<file path="src/rtl/fifo_unpack.sv">
// Unpacks 36-bit FWFT FIFO words (32 data bits + 4 byte enables) into a
// byte stream, lowest enabled byte first, dropping disabled bytes.
module fifo_unpack (
  input  logic        CLK,
  input  logic        RST,
  input  logic [35:0] FIFO_DO,
  input  logic        FIFO_EMPTY,
  output logic        FIFO_RDEN,
  output logic [7:0]  BYTE,
  output logic        VALID,
  input  logic        READY,
  output logic [31:0] COUNT
);

  logic [31:0] hold;
  logic [3:0]  pend;
  logic [31:0] count;
  logic        take;
  logic        last;
  logic [1:0]  sel;

  function automatic logic [1:0] low_idx(input logic [3:0] m);
    logic [1:0] idx;
    casez (m)
      4'b???1: idx = 2'd0;
      4'b??10: idx = 2'd1;
      4'b?100: idx = 2'd2;
      default: idx = 2'd3;
    endcase
    return idx;
  endfunction

  function automatic logic [3:0] clr_low(input logic [3:0] m);
    return m & (m - 4'd1);
  endfunction

  function automatic logic one_hot(input logic [3:0] m);
    return (m != 4'd0) && (clr_low(m) == 4'd0);
  endfunction

  // Output/handshake stage: byte select and pop decision from current state
  assign VALID     = (pend != 4'd0);
  assign take      = VALID && READY;
  assign last      = take && one_hot(pend);
  assign FIFO_RDEN = !RST && !FIFO_EMPTY && ((pend == 4'd0) || last);
  assign sel       = low_idx(pend);
  assign BYTE      = hold[{sel, 3'b000} +: 8];
  assign COUNT     = count;

  // State stage: a new word overrides the clear of the final pending bit
  always_ff @(posedge CLK or posedge RST) begin
    if (RST) begin
      hold  <= '0;
      pend  <= '0;
      count <= '0;
    end else begin
      if (take) begin
        count <= count + 32'd1;
      end
      if (FIFO_RDEN) begin
        hold <= FIFO_DO[31:0];
        pend <= FIFO_DO[35:32];
      end else if (take) begin
        pend <= clr_low(pend);
      end
    end
  end

endmodule

</file>
<file path="config.mk">
export PLATFORM = ihp-sg13g2
export DESIGN_NAME = fifo_unpack
export DESIGN_NICKNAME = d
export VERILOG_FILES = /design/src/rtl/fifo_unpack.sv
export SDC_FILE = /design/constraint.sdc
export NUM_CORES = 1
export LEC_CHECK = 0
export BUFFER_PORTS_ARGS = -buffer_cell sg13g2_buf_4
export CORE_ASPECT_RATIO = 0.7
export CORE_MARGIN = 35
export CORE_UTILIZATION = 30
export DETAILED_ROUTE_END_ITERATION = 8
export GPL_ROUTABILITY_DRIVEN = 0
export SLEW_MARGIN = 10
export SYNTH_ARGS = -nofsm -noshare
export SYNTH_HDL_FRONTEND = slang
export SYNTH_SLANG_ARGS = --single-unit
</file>
<file path="constraint.sdc">
create_clock -name CLK -period 1.4 [get_ports CLK]
set_input_delay 0.07 -clock CLK [delete_from_list [all_inputs] [get_ports CLK]]
set_output_delay 0.07 -clock CLK [all_outputs]
set_load 0.02 [all_outputs]
</file>
<file path="ihp-sg13g2_excerpts/config.mk">
# Some lines of ihp-sg13g2/config.mk
# A value set with ?= is a default, which the design's own settings replace.
export DONT_USE_CELLS += \
sg13g2_lgcp_1 \
sg13g2_sighold \
sg13g2_slgcp_1 \
sg13g2_dfrbp_2
export CORE_MARGIN ?= 17.5
export PLACE_DENSITY ?= 0.65
export MIN_ROUTING_LAYER    ?= Metal2
export MAX_ROUTING_LAYER    ?= Metal5
</file>
<file path="ihp-sg13g2_excerpts/tech.lef">
# Some lines of ihp-sg13g2/lef/sg13g2_tech.lef
LAYER Metal2
  TYPE ROUTING ;
  DIRECTION VERTICAL ;
  PITCH 0.48 ;
  WIDTH 0.20 ;
END Metal2
LAYER Metal3
  TYPE ROUTING ;
  DIRECTION HORIZONTAL ;
  PITCH 0.42 ;
  WIDTH 0.20 ;
END Metal3
LAYER Metal4
  TYPE ROUTING ;
  DIRECTION VERTICAL ;
  PITCH 0.48 ;
  WIDTH 0.20 ;
END Metal4
LAYER Metal5
  TYPE ROUTING ;
  DIRECTION HORIZONTAL ;
  PITCH 0.42 ;
  WIDTH 0.20 ;
END Metal5
# Some lines of ihp-sg13g2/lef/sg13g2_stdcell.lef
SITE CoreSite
  CLASS CORE ;
  SIZE 0.48 BY 3.78 ;
END CoreSite
</file>
<file path="ihp-sg13g2_excerpts/setRC.tcl">
# Some lines of ihp-sg13g2/setRC.tcl
# Resistance in kohm and capacitance in pF, per um of wire. Final timing uses extracted values instead.
set_layer_rc -layer Metal2 -resistance 2.53519E-03 -capacitance 1.69121E-04
set_layer_rc -layer Metal3 -resistance 1.54329E-03 -capacitance 1.82832E-04
set_layer_rc -layer Metal4 -resistance 6.31424E-04 -capacitance 1.66454E-04
set_layer_rc -layer Metal5 -resistance 6.84051E-04 -capacitance 8.57431E-05
set_wire_rc -signal -resistance 2.07259E-03 -capacitance 1.73072E-04
set_wire_rc -clock -resistance 2.48603E-03 -capacitance 1.44812E-04
</file>
<file path="ihp-sg13g2_excerpts/cells.lib">
/* Excerpt of the cell library that the flow read, with its values unchanged. Cells: for some kinds
   of gate, the type with the most instances after synthesis of the first run. Some cells of the
   worst setup path after layout of the first run are included. Delay tables are given for some arcs
   of that path. Where several tables fit an arc's edges, the slowest sets its delay; tables that
   set no delay on this path are left out. The other tables are samples, cut to their first index
   points. Everything else is left out. */
/* ihp-sg13g2/lib/sg13g2_stdcell_typ_1p20V_25C.lib */
library (sg13g2_stdcell_typ_1p20V_25C) {
  delay_model : table_lookup;
  capacitive_load_unit (1,pf);
  leakage_power_unit : "1pW";
  time_unit : "1ns";
  voltage_unit : "1V";
  input_threshold_pct_fall : 50;
  input_threshold_pct_rise : 50;
  nom_temperature : 25;
  nom_voltage : 1.2;
  output_threshold_pct_fall : 50;
  output_threshold_pct_rise : 50;
  slew_lower_threshold_pct_fall : 20;
  slew_lower_threshold_pct_rise : 20;
  slew_upper_threshold_pct_fall : 80;
  slew_upper_threshold_pct_rise : 80;
  operating_conditions (sg13g2_stdcell_typ_1p20V_25C) {
    process : 1;
    temperature : 25;
    voltage : 1.2;
  }
  lu_table_template (TIMING_DELAY_7x7ds1) {
    variable_1 : input_net_transition;
    variable_2 : total_output_net_capacitance;
  }
  power_lut_template (passive_POWER_7x1ds1) {
    variable_1 : input_transition_time;
  }
  cell (sg13g2_a221oi_1) {
    area : 14.5152;
    pin (Y) {
      direction : "output";
      function : "!((A1*A2)+(B1*B2)+C1)";
      timing () {
        related_pin : "B1";
        timing_sense : negative_unate;
        timing_type : combinational;
        when : "(A1 * !A2 * B2 * !C1)";
        cell_rise (TIMING_DELAY_7x7ds1) {
          index_1 ("0.0186, 0.0966, 0.174, 0.3294, 0.6408, 1.263, 2.5074");
          index_2 ("0.001, 0.0234, 0.039, 0.0648, 0.108, 0.18, 0.3");
          values ( \
            "0.0954356, 0.296232, 0.433787, 0.660945, 1.04095, 1.67418, 2.72955", \
            "0.122105, 0.32595, 0.464102, 0.691878, 1.0722, 1.70558, 2.76193", \
            "0.141586, 0.351917, 0.490416, 0.718543, 1.0994, 1.73289, 2.78956", \
            "0.169938, 0.40228, 0.54362, 0.772564, 1.15366, 1.78748, 2.84372", \
            "0.207464, 0.48954, 0.64349, 0.881386, 1.26593, 1.90095, 2.95675", \
            "0.254606, 0.618826, 0.801697, 1.06937, 1.4767, 2.12261, 3.17955", \
            "0.323366, 0.80188, 1.03714, 1.36095, 1.83484, 2.5348, 3.6255" \
          );
        }
      }
    }
    pin (A1) {
      direction : "input";
      capacitance : 0.00296655;
    }
    pin (A2) {
      direction : "input";
      capacitance : 0.00300247;
    }
    pin (B1) {
      direction : "input";
      capacitance : 0.00292453;
    }
    pin (B2) {
      direction : "input";
      capacitance : 0.00302059;
    }
    pin (C1) {
      direction : "input";
      capacitance : 0.0028559;
    }
  }
  cell (sg13g2_buf_2) {
    area : 9.072;
    pin (X) {
      direction : "output";
      function : "A";
      timing () {
        related_pin : "A";
        timing_sense : positive_unate;
        timing_type : combinational;
        cell_fall (TIMING_DELAY_7x7ds1) {
          index_1 ("0.0186, 0.0966, 0.174, 0.3294, 0.6408, 1.263, 2.5074");
          index_2 ("0.001, 0.0468, 0.078, 0.1296, 0.216, 0.36, 0.6");
          values ( \
            "0.0610477, 0.122568, 0.157706, 0.215185, 0.311077, 0.470558, 0.736255", \
            "0.0973287, 0.160149, 0.195372, 0.252816, 0.348678, 0.508213, 0.773823", \
            "0.121182, 0.185907, 0.221283, 0.278717, 0.374545, 0.533945, 0.799671", \
            "0.154834, 0.224317, 0.259635, 0.317004, 0.4127, 0.572011, 0.837483", \
            "0.200369, 0.278554, 0.314848, 0.371552, 0.466412, 0.625818, 0.890958", \
            "0.25536, 0.348347, 0.386094, 0.442896, 0.537948, 0.696205, 0.961124", \
            "0.323575, 0.436744, 0.478766, 0.539276, 0.635419, 0.794093, 1.05872" \
          );
        }
      }
    }
    pin (A) {
      direction : "input";
      capacitance : 0.00261926;
    }
  }
  cell (sg13g2_dfrbpq_1) {
    area : 48.9888;
    cell_leakage_power : 510.516;
    pin (Q) {
      direction : "output";
      function : "IQ";
    }
    pin (CLK) {
      direction : "input";
      capacitance : 0.00276968;
      internal_power () {
        rise_power (passive_POWER_7x1ds1) {
          index_1 ("0.0186, 0.0966");
          values ( \
            "0.0110468, 0.0106605" \
          );
        }
      }
    }
    pin (D) {
      direction : "input";
      capacitance : 0.00141962;
    }
    pin (RESET_B) {
      direction : "input";
      capacitance : 0.00508666;
    }
    ff (IQ,IQN) {
      clear : "RESET_B'";
      clocked_on : "CLK";
      next_state : "D";
    }
  }
  cell (sg13g2_mux2_1) {
    area : 18.144;
    cell_leakage_power : 246.339;
    pin (X) {
      direction : "output";
      function : "(!S*A0)+(S*A1)";
    }
    pin (A0) {
      direction : "input";
      capacitance : 0.00278055;
    }
    pin (A1) {
      direction : "input";
      capacitance : 0.00288461;
    }
    pin (S) {
      direction : "input";
      capacitance : 0.00505031;
    }
  }
  cell (sg13g2_xnor2_1) {
    area : 14.5152;
    cell_leakage_power : 194.767;
    pin (Y) {
      direction : "output";
      function : "!(A^B)";
    }
    pin (A) {
      direction : "input";
      capacitance : 0.00562179;
    }
    pin (B) {
      direction : "input";
      capacitance : 0.00508831;
    }
  }
}
</file>
=== Yosys cells after proc, flatten, opt, wreduce, memory -nomap -nowiden ===
Cells that the tools add are included.

* Flip-flop bits (word level): 68
* Word-level logic and storage cells: 24

* Add/sub/neg operators: 2
* Equal/unequal tests: 2
* Shift-type cells: 1
* Mux-type cells: 3
* Bitwise logic cells: 1
* Reduce and logical (&&, ||, !) cells: 12

{| class="wikitable"
|+ Operators with widths
! kind !! number
|-
| $add 32x1->32 const B || 1
|-
| $shiftx 32x6->8 || 1
|-
| $logic_not 4->1 || 2
|-
| $mux 4 || 2
|-
| $pmux 2 s3 || 1
|-
| $logic_and 1x1->1 || 5
|-
| $and 4x4->4 || 1
|-
| $reduce_bool 4->1 || 1
|-
| $sub 4x1->4 const B || 1
|-
| $eq 3x3->1 const B || 1
|-
| $eq 2x2->1 const B || 1
|-
| $logic_not 1->1 || 2
|-
| $reduce_bool 2->1 || 1
|-
| $logic_or 1x1->1 || 1
|}

=== Logic depth before layout (Yosys ltp) ===
Gate-level depths: netlist of the first run.

* Depth in word-level cells: 8
* Mapped depth: 8
* Gate-level depth less buffers: 6

=== Worst setup path before layout of the first run ===
No wires, ideal clock.

* Kind: reg-to-reg
* From: register count[1] (netlist: COUNT[1])
* To: register count[28] (netlist: COUNT[28])
* Library setup time: 0.125 ns
* Data arrival time: 1.107 ns
* Data required time: 1.275 ns
* Setup slack: 0.168 ns
* Cell stages (with the launch flop): 7
* Period minus slack after synthesis: 1.232 ns
* Path through: dfrbpq_1 -> nand3_1 -> or4_1 -> nor3_2 -> buf_8 -> nand4_1 -> xnor2_1

* Longest elaborated chain between the ends: 1

{| class="wikitable"
|+ Ends and longest elaborated chain
! element !! line !! source
|-
| start: declaration || 17 || <nowiki>logic [31:0] count;</nowiki>
|-
| start signal: assignment || 58 || <nowiki>count <= count + 32'd1;</nowiki>
|-
| $add 32x1->32 || 58 ||
|}

No other way between the ends.
A chain may end at the register's enable or synchronous reset.

=== Final worst setup path of the first run ===
* From: register pend[3]
* To: register pend[0]

* Longest elaborated chain between the ends: 8
* Elaborated cells on any way between the ends: 12
* Classes of those cells: 1 x add/sub; 1 x mux; 1 x bitwise; 9 x reduce/logical

{| class="wikitable"
|+ Ends and longest elaborated chain
! element !! line !! source
|-
| start: declaration || 16 || <nowiki>logic [3:0] pend;</nowiki>
|-
| start signal: assignment || 62 || <nowiki>pend <= FIFO_DO[35:32];</nowiki>
|-
| start signal: assignment || 64 || <nowiki>pend <= clr_low(pend);</nowiki>
|-
| $sub 4x1->4 || 34 || <nowiki>return m & (m - 4'd1);</nowiki>
|-
| $and 4x4->4 || 34 ||
|-
| $logic_not 4->1 || 38 || <nowiki>return (m != 4'd0) && (clr_low(m) == 4'd0);</nowiki>
|-
| $logic_and 1x1->1 || 38 ||
|-
| $logic_and 1x1->1 || 44 || <nowiki>assign last = take && one_hot(pend);</nowiki>
|-
| $logic_or 1x1->1 || 45 || <nowiki>assign FIFO_RDEN = !RST && !FIFO_EMPTY && ((pend == 4'd0) || last);</nowiki>
|-
| $logic_and 1x1->1 || 45 ||
|-
| $mux 4 / $reduce_bool 2->1 (equally long branches) || n/a ||
|}

Parallel ways exist; a longest one is shown, timed or not.

=== Use of the excerpt's cells after synthesis of the first run ===
{| class="wikitable"
|+ Cells by type
! cell !! number !! area of all instances (um^2)
|-
| dfrbpq_1 || 68 || 3331.2
|-
| mux2_1 || 32 || 580.6
|-
| xnor2_1 || 25 || 362.9
|-
| a221oi_1 || 1 || 14.5
|-
| buf_2 || 1 || 9.1
|-
| types not in the excerpt (23) || 112 || 1173.3
|-
| total || 239 || 5471.6
|}

=== Worst setup path after layout of the first run, arc by arc ===
With extracted wires. A load is pins plus wire; the timer also models wire resistance, so a delay can differ from the table's value at that load.

* Kind: reg-to-reg
* Launch clock arrival: 0.2868 ns

{| class="wikitable"
|+ Arcs
! cell !! timing arc !! edges !! input wire delay (ns) !! slew at the input (ns) !! output load (pF) !! cell delay (ns) !! arrival at the output (ns)
|-
| dfrbpq_1 || CLK->Q || rise->rise || 0.0000 || 0.0267 || 0.0187 || 0.2117 || 0.4985
|-
| nor2b_1 || B_N->Y || rise->rise || 0.0002 || 0.0836 || 0.0073 || 0.1370 || 0.6357
|-
| o21ai_1 || A2->Y || rise->fall || 0.0001 || 0.0792 || 0.0051 || 0.0763 || 0.7121
|-
| a221oi_1 || B1->Y || fall->rise || 0.0001 || 0.0625 || 0.0074 || 0.1679 || 0.8800
|-
| nor3_2 || B->Y || rise->fall || 0.0001 || 0.1577 || 0.0076 || 0.0778 || 0.9579
|-
| buf_2 || A->X || fall->fall || 0.0001 || 0.0490 || 0.0156 || 0.0948 || 1.0529
|-
| a21o_1 || A2->X || fall->fall || 0.0001 || 0.0365 || 0.0025 || 0.1120 || 1.1650
|-
| dlygate4sd3_1 || A->X || fall->fall || 0.0000 || 0.0259 || 0.0023 || 0.3674 || 1.5325
|}

* Data arrival time: 1.5325 ns
* Data required time: 1.5699 ns
* Setup slack: 0.0374 ns

==> flow_metrics.tcl, run 1 <==
set metrics [dict create \
    start_util_pct 31.0 \
    htreeDepth 4 \
    wl_um 13100 \
    slew_headroom_pct 88.7 \
    syn2layout_area_growth_pct 52.0 \
    required_ns 1.57 \
    num_rows 29 \
    synth.distinct_cells 28 \
    cp_slowest_stage_delay_ns 0.37 \
    vias 2389 \
    crit_path_cell_trace "nor2b_1 -> o21ai_1 -> a221oi_1 -> nor3_2 -> buf_2 -> a21o_1 -> dlygate4sd3_1" \
    ant_nets 0 \
    root_buffer "buf_8" \
    synth_seq_cells 68 \
    setup_viol 0 \
    syn_nets 279 \
    seq_area_frac_synth_pct 60.9 \
    pin_count 82 \
    hp-class "input pin to flop" \
    pwr_density_cell_nw_per_um2 885 \
    track_usage_pct 4.22 \
    totalNegativeSetupSlack_ns 0 \
    pre_cts_ws_ns 0.0494 \
    drive_gt1_share_pct 27.5 \
    portBuffers 81 \
    start_kind "flop" \
    cp.arrival_ns 1.53 \
    finalCritPeriodShare_pct 97.3 \
    fin_crit_ns 1.36 \
    grt_pass1_wl_um 19700 \
    synth_cells 239 \
    drc 0 \
    core_um2 17700 \
    die_x_um 231 \
    grt_pass1_vias 2682 \
    wire_per_inst_um 31.0 \
    critPathKind "flop to flop" \
    post_synth.cell_area_avg_um2 22.9 \
    syn_area_um2 5470 \
    taps 0 \
    clock_path_buffers 2 \
    setup.worst_path.end_class "flop" \
    cp_max_fo 4 \
    vias_per_cell 5.66 \
    worst_slack_ns 0.0375 \
    die-area_um2 42400 \
    die_y_um 183 \
    wl_metal2_um 7580 \
    utilization_pct 47.0 \
    cts.clk_slew.worst_paths_ns 0.03 \
    firstDrtPassIters 4 \
    skew_ns 0.00443 \
    top_layer "Metal4" \
    max_cap_viol_count 0 \
    synth_top_area_share_pct 60.9 \
    drtIter0Drc 62 \
    maxSlewViolCount 0 \
    crit_family "buffers and inverters" \
    cts_buffers 17 \
    final_nets 452 \
    layout_common_cells "buf_4, dfrbpq_1, dlygate4sd3_1" \
    grt_max_degree 17 \
    cp.buffers_inverters 2 \
    worst_pin_slew_ns 0.282 \
    antenna_found_initial 0 \
    hold_viol 0 \
    rsz0062_at_grt "true" \
    max_freq_mhz 734 \
    synth.area.top_cells "dfrbpq_1, mux2_1, xnor2_1" \
    synth_top_area_cell "dfrbpq_1" \
    drv_fanout 1 \
    antenna_cells 0 \
    cts.sinks 68 \
    wl_metal4_um 114 \
    power.leakage_nw 662 \
    worstSkewPairLatency_ns 0.29 \
    ys.warnings.count 1 \
    cts_tree "built" \
    vdd_drop_max_v 0.0105 \
    hpwl_um 10300 \
    violations "max-fanout violations" \
    metal3WireLength_um 5390 \
    final_common_cell "buf_4" \
    outcome "complete, but fails checks" \
    critPathSlowestCell "dlygate4sd3_1" \
    grt.overflow.total 0 \
]
[worst paths after layout]
kind / slack (ns) / endpoint / cells past startpoint / start
worst max-delay path: 0.04 / pend[0] / 7 / pend[3]
worst min-delay path: 0.07 / pend[1] / 3 / READY
worst max register to register: 0.04 / pend[0] / 7 / pend[3]
worst min register to register: 0.29 / COUNT[30] / 1 / COUNT[30]
max in group asynchronous: 0.93 / COUNT[7] / 4 / RST
min in group asynchronous: 0.20 / hold[10] / 3 / RST
[flip-flops by register name (all words and copies together) (netlist names)]
| signal | cells |
|---|---|
| COUNT | 32 |
| hold | 32 |
| pend | 4 |
[what timing repair did]
item,4_1_cts,5_1_grt
setup buffers,0,3
hold endpoints to repair,36,0
setup endpoints to repair,1,17
resized for setup,3,5
hold buffers,37,0
pin swaps,0,3
[per-stage QoR]
stage / cells / total power [W] / cell area [um2] / hold WS [ns]
finish: 422 / 0.00736 / 8320 / 0.0716
detailed placement: 353 / 0.00486 / 6820 / 0.264
global placement: 353 / 0.00484 / 6820 / 0.262
global route: 422 / 0.00763 / 8320 / 0.0574
CTS: 419 / 0.00741 / 8260 / 0.0533
floorplan: 239 / 0.00425 / 5470 / 0.193
[cell usage after synthesis]
cell / count
nor4_2: 2
o21ai_1: 9
a21oi_1: 1
a221oi_1: 1
buf_8: 1
nor2b_1: 2
buf_4: 3
buf_1: 3
buf_16: 1
nand3_1: 12
nor3_2: 2
nor3_1: 2
a22oi_1: 16
nand2b_1: 1
xor2_1: 7
or4_1: 1
nand2_1: 11
dfrbpq_1: 68
xnor2_1: 25
nand4_1: 8
buf_2: 1
a21o_1: 4
inv_2: 1
inv_1: 7
mux2_1: 32
and4_1: 4
and2_1: 3
nor2_1: 11
[area by class of cell]
| type | count | area [um2] |
|---|---|---|
| Clock buffer | 17 | 749 |
| Clock inverter | 12 | 65.3 |
| Fill cell | 1001 | 9360 |
| Inverter | 8 | 47.2 |
| Multi-Input combinational cell | 154 | 1970 |
| Sequential cell | 68 | 3330 |
| Timing Repair Buffer | 163 | 2160 |
[power by group]
group | total [W] | switching, W | internal [W]
Sequential | 0.00353 | 0.000205 | 0.00333
Combinational | 0.00139 | 0.000626 | 0.000760
Clock | 0.00244 | 0.000708 | 0.00173
[logic make-up (layout without fill, tap and decap cells)]
logic type,count (synthesis),in the layout,synth area share [%]
multiplexers,32,32,10.6
AND/OR/NAND/NOR,59,59,10.5
AO/OA/AOI/OAI,31,31,6.02
XOR/XNOR,32,32,8.49
flip-flops,68,68,60.9
buffers and inverters,17,200,3.45
[worst reg2reg max path: cells and delay by family, from the launching register on]
kind / cells / stage delay [ns]
buffers and inverters: 2 / 0.46
and+or+nand+nor: 2 / 0.22
DFF: 1 / 0.21
AOI/OAI and AO/OA: 3 / 0.36
[layer usage]
metal | global-route usage (%) | vias to the layer above
Metal1 | - | 1260
Metal2 | 11.0 | 1099
Metal3 | 6.40 | 30
Metal4 | 0 | 0
Metal5 | 0 | -
Power figures use the tool's default switching activity.
==> run 2, diff against run 1 <==
--- a/config.mk
+++ b/config.mk
@@ -8,7 +8,8 @@
 export BUFFER_PORTS_ARGS = -buffer_cell sg13g2_buf_4
 export CORE_ASPECT_RATIO = 0.7
 export CORE_MARGIN = 35
-export CORE_UTILIZATION = 30
+export CORE_UTILIZATION = 35
+export CTS_BUF_LIST = sg13g2_buf_4
 export DETAILED_ROUTE_END_ITERATION = 8
 export GPL_ROUTABILITY_DRIVEN = 0
 export SLEW_MARGIN = 10
==> flow_metrics.tcl, run 2 (synthesis results as in run 1) <==
set metrics [dict create \
    pwr_density_cell_nw_per_um2 753 \
    crit_family "simple AND/OR/NAND/NOR gates" \
    hpwl_um 9880 \
    core_um2 14700 \
    grt_max_degree 17 \
    cts_buffers 17 \
    setup_viol 0 \
    vdd_drop_max_v 0.00903 \
    wire_per_inst_um 30.5 \
    drive_gt1_share_pct 28.9 \
    cp_max_fo 6 \
    rsz0062_at_grt "true" \
    grt.overflow.total 0 \
    cts.sinks 68 \
    portBuffers 81 \
    drtIter0Drc 113 \
    pin_count 82 \
    utilization_pct 53.2 \
    ant_nets 0 \
    hp-class "input pin to asynchronous set/reset pin" \
    cp_slowest_stage_delay_ns 0.20 \
    critPathKind "flop to primary output" \
    hold_viol 0 \
    finalCritPeriodShare_pct 92.3 \
    num_rows 26 \
    start_kind "flop" \
    worst_pin_slew_ns 0.226 \
    fin_crit_ns 1.29 \
    syn2layout_area_growth_pct 42.6 \
    grt_pass1_vias 2625 \
    die-area_um2 38300 \
    firstDrtPassIters 4 \
    max_freq_mhz 774 \
    cp.arrival_ns 1.22 \
    setup.worst_path.end_class "primary output" \
    layout_common_cells "buf_4, dfrbpq_1, dlygate4sd3_1" \
    final_common_cell "buf_4" \
    cp.buffers_inverters 3 \
    cts.clk_slew.worst_paths_ns 0.04 \
    clock_path_buffers 2 \
    htreeDepth 4 \
    required_ns 1.33 \
    track_usage_pct 4.55 \
    power.leakage_nw 492 \
    skew_ns 0.00623 \
    antenna_cells 0 \
    wl_um 12800 \
    start_util_pct 37.3 \
    max_cap_viol_count 0 \
    taps 0 \
    drv_fanout 1 \
    worstSkewPairLatency_ns 0.28 \
    violations "max-fanout violations" \
    vias 2382 \
    grt_pass1_wl_um 19300 \
    crit_path_cell_trace "nand2b_2 -> nor2_1 -> a221oi_1 -> nor3_2 -> buf_8 -> buf_2 -> buf_4" \
    slew_headroom_pct 91.0 \
    drc 0 \
    antenna_found_initial 0 \
    root_buffer "buf_4" \
    die_x_um 219 \
    maxSlewViolCount 0 \
    final_nets 449 \
    critPathSlowestCell "dfrbpq_1" \
    holdWs_ns 0.0701 \
    cts_tree "built" \
    vias_per_cell 5.68 \
    die_y_um 175 \
    outcome "complete, but fails checks" \
]
run 2: report_power, final:
group	internal (W)	switching, W
sequential	0.00332	0.000210
clock	0.000467	0.000479
combinational	0.000765	0.000632
total	0.00455	0.00132
run 2: path summary, 6_finish.rpt:
path	start	endpoint	slack, ns	depth (start not counted)
max in group asynchronous	RST	hold[21]	0.89	4
worst min register to register	COUNT[31]	COUNT[31]	0.29	1
worst min-delay path	RST	COUNT[29]	0.07	2
worst max register to register	COUNT[3]	COUNT[18]	0.13	5
worst max-delay path	pend[3]	FIFO_RDEN	0.11	7
min in group CLK	FIFO_EMPTY	pend[2]	0.11	4
run 2: routing by layer:
layer   vias up  share of wire (%)  wire, um  GRT usage [%]
Metal2     1094                 57      7270           11.4
Metal4        4                1.9       238          0.133
Metal5        -              0.055         7              0
Metal3       27                 41      5270           7.06
Metal1     1257                  -         -              -
run 2: through the flow:
step | setup slack, ns | setup TNS, ns | power (W) | cell area (um2) | instances
after global placement | 0.0698 | 0 | 0.00484 | 6810 | 350
final | 0.108 | 0 | 0.00587 | 7800 | 419
after global routing | -0.00762 | -0.0117 | 0.00615 | 7800 | 419
after floorplan | 0.168 | 0 | 0.00425 | 5470 | 239
after CTS | 0.00962 | 0 | 0.00589 | 7720 | 415
after detailed placement | 0.0555 | 0 | 0.00486 | 6810 | 350
run 2: area by class of cell:
cell class                 count  area (um2)
fill                         800        6870
clock buffer                  17         247
timing repair buffer         160        2140
clock inverter                12        65.3
inverter                       8        47.2
sequential                    68        3330
multi-input combinational    154        1970
run 2: worst register-to-register path: cells and delay by family (launching register included):
family                    cells  stage delay (ns)
xor gates and xnor gates      1             0.11
DFF                           1             0.22
and+or+nand+nor               4             0.83
run 2: timing repair:
item / in CTS / in global routing
endpoints found under the setup margin: 1 / 20
resized for setup: 1 / 11
hold endpoints to repair: 36 / 1
pin swaps: 0 / 3
setup buffers: 0 / 3
hold buffers: 36 / 1
==> run 3, diff against run 2 <==
--- a/config.mk
+++ b/config.mk
@@ -12,7 +12,9 @@
 export CTS_BUF_LIST = sg13g2_buf_4
 export DETAILED_ROUTE_END_ITERATION = 8
 export GPL_ROUTABILITY_DRIVEN = 0
+export SETUP_SLACK_MARGIN = 0.15
 export SLEW_MARGIN = 10
 export SYNTH_ARGS = -nofsm -noshare
 export SYNTH_HDL_FRONTEND = slang
 export SYNTH_SLANG_ARGS = --single-unit
+export TNS_END_PERCENT = 100
==> constraint.sdc (replaced) <==
create_clock -name CLK -period 1.15 [get_ports CLK]
set_input_delay 0.0575 -clock CLK [delete_from_list [all_inputs] [get_ports CLK]]
set_output_delay 0.0575 -clock CLK [all_outputs]
set_load 0.02 [all_outputs]
==> flow_metrics.tcl, run 3 (synthesis results as in run 1) <==
set metrics [dict create \
    die_y_um 175 \
    critPathSlowestCell "dfrbpq_2" \
    holdWs_ns 0.0466 \
    pin_count 82 \
    layout_common_cells "buf_4, buf_1, dfrbpq_1" \
    die-area_um2 38300 \
    grt_pass1_vias 2829 \
    worstSkewPairLatency_ns 0.29 \
    outcome "complete, but fails checks" \
    drtIter0Drc 89 \
    portBuffers 81 \
    cts.clk_slew.worst_paths_ns 0.04 \
    vias 2586 \
    crit_path_cell_trace "buf_1 -> buf_8 -> nor2_2 -> buf_8 -> a22oi_1 -> o21ai_1 -> buf_4" \
    vdd_drop_max_v 0.0171 \
    max_cap_viol_count 0 \
    setup_viol 55 \
    hold_viol 0 \
    r2r_cells 14 \
    violations "max-fanout violations, negative setup slack" \
    wl_um 13800 \
    track_usage_pct 4.67 \
    reg2reg_slack_ns -0.14 \
    pwr_density_cell_nw_per_um2 874 \
    cp_slowest_stage_delay_ns 0.21 \
    cp_max_fo 8 \
    crit_family "buffers and inverters" \
    wire_per_inst_um 28.9 \
    grt.overflow.total 0 \
    firstDrtPassIters 4 \
    antenna_found_initial 0 \
    worst_slack_ns -0.141 \
    metal3WireLength_um 6510 \
    top_layer "Metal4" \
    start_util_pct 37.3 \
    cts_buffers 17 \
    regToRegEndpoint "pend[3]" \
    skew_ns 0.00766 \
    worst_pin_slew_ns 0.210 \
    max_freq_mhz 775 \
    syn2layout_area_growth_pct 59.6 \
    final_nets 503 \
    final_common_cell "buf_4" \
    totalNegativeSetupSlack_ns -3.62 \
    power_w 0.00764 \
    hp-class "input pin to asynchronous set/reset pin" \
    taps 0 \
    ant_nets 0 \
    drv_fanout 1 \
    die_x_um 219 \
    design_area_um2 8730 \
    wl_metal4_um 177 \
    slew_headroom_pct 91.6 \
    required_ns 1.09 \
    fin_crit_ns 1.29 \
    grt_max_degree 17 \
    drive_gt1_share_pct 37.6 \
    reg2reg_from "pend[0]" \
    cts_tree "built" \
    drc 0 \
    setup.worst_path.end_class "primary output" \
    antenna_cells 0 \
    rsz0062_at_grt "true" \
    hpwl_um 10100 \
    power.leakage_nw 453 \
    root_buffer "buf_4" \
    vias_per_cell 5.43 \
    finalCritPeriodShare_pct 112 \
    grt_pass1_wl_um 19900 \
    cp.arrival_ns 1.23 \
    cp.buffers_inverters 4 \
    cp_common_cell "buf_8" \
    wl_metal2_um 7090 \
    critPathKind "flop to primary output" \
    cts.sinks 68 \
    dpl-instance-area_um2 7100 \
    core_um2 14700 \
    maxSlewViolCount 0 \
    start_kind "flop" \
    num_rows 26 \
    htreeDepth 4 \
    n_fill_cell 745 \
    clock_path_buffers 2 \
]
run 3: power breakdown:
part,switching (W),internal [W]
Combinational,0.000891,0.00126
Clock,0.000605,0.000577
Sequential,0.000241,0.00406
Total,0.00174,0.00590
run 3: worst max-delay path by stage:
| stage | from | end | slack, ns | cells after the start |
|---|---|---|---|---|
| 6_report | pend[1] | BYTE[3] | -0.14 | 7 |
| 5_1_grt | pend[0] | pend[3] | -0.22 | 14 |
| 4_1_cts | pend[3] | FIFO_RDEN | -0.09 | 7 |
| 3_5_place_dp | pend[3] | hold[3] | -0.05 | 7 |
| 3_3_place_gp | COUNT[8] | COUNT[28] | -0.02 | 6 |
| 2_1_floorplan | COUNT[6] | COUNT[28] | -0.03 | 6 |
run 3: per-layer routing:
layer | global-route usage (%) | vias to the layer above
Metal1 | - | 1368
Metal2 | 10.6 | 1177
Metal3 | 8.18 | 41
Metal4 | 0.0667 | 0
Metal5 | 0 | -
run 3: what timing repair did:
| item | in CTS | in global routing |
|---|---|---|
| endpoints found under the hold margin | 36 | 0 |
| setup endpoints to repair | 69 | 77 |
| hold buffers | 37 | 0 |
| resized for setup | 28 | 31 |
| setup buffers | 23 | 15 |
| pin swaps | 19 | 12 |
run 3: through the flow:
stage	setup slack, ns	instances	util (%)
floorplan	-0.0289	239	-
global placement	-0.0171	369	48.4
detailed placement	-0.0527	369	48.4
CTS	-0.0892	461	56.7
global route	-0.224	476	59.5
finish	-0.141	476	59.5
run 3: final cells by class:
type	instances	area [um2]	share of cell area [%]
flip-flops and latches	68	3360	38.5
repair buffers	214	2960	33.9
multi-input cells	154	2040	23.3
clock buffers	17	247	2.83
clock inverters	15	81.6	0.935
inverters	8	47.2	0.540
run 3: worst reg2reg max path: cells and delay by family, from the launching register on:
family,cells,stage delay [ns]
buffers and inverters,9,0.64
and+or+nand+nor,4,0.21
AOI/OAI and AO/OA,1,0.10
DFF,1,0.21
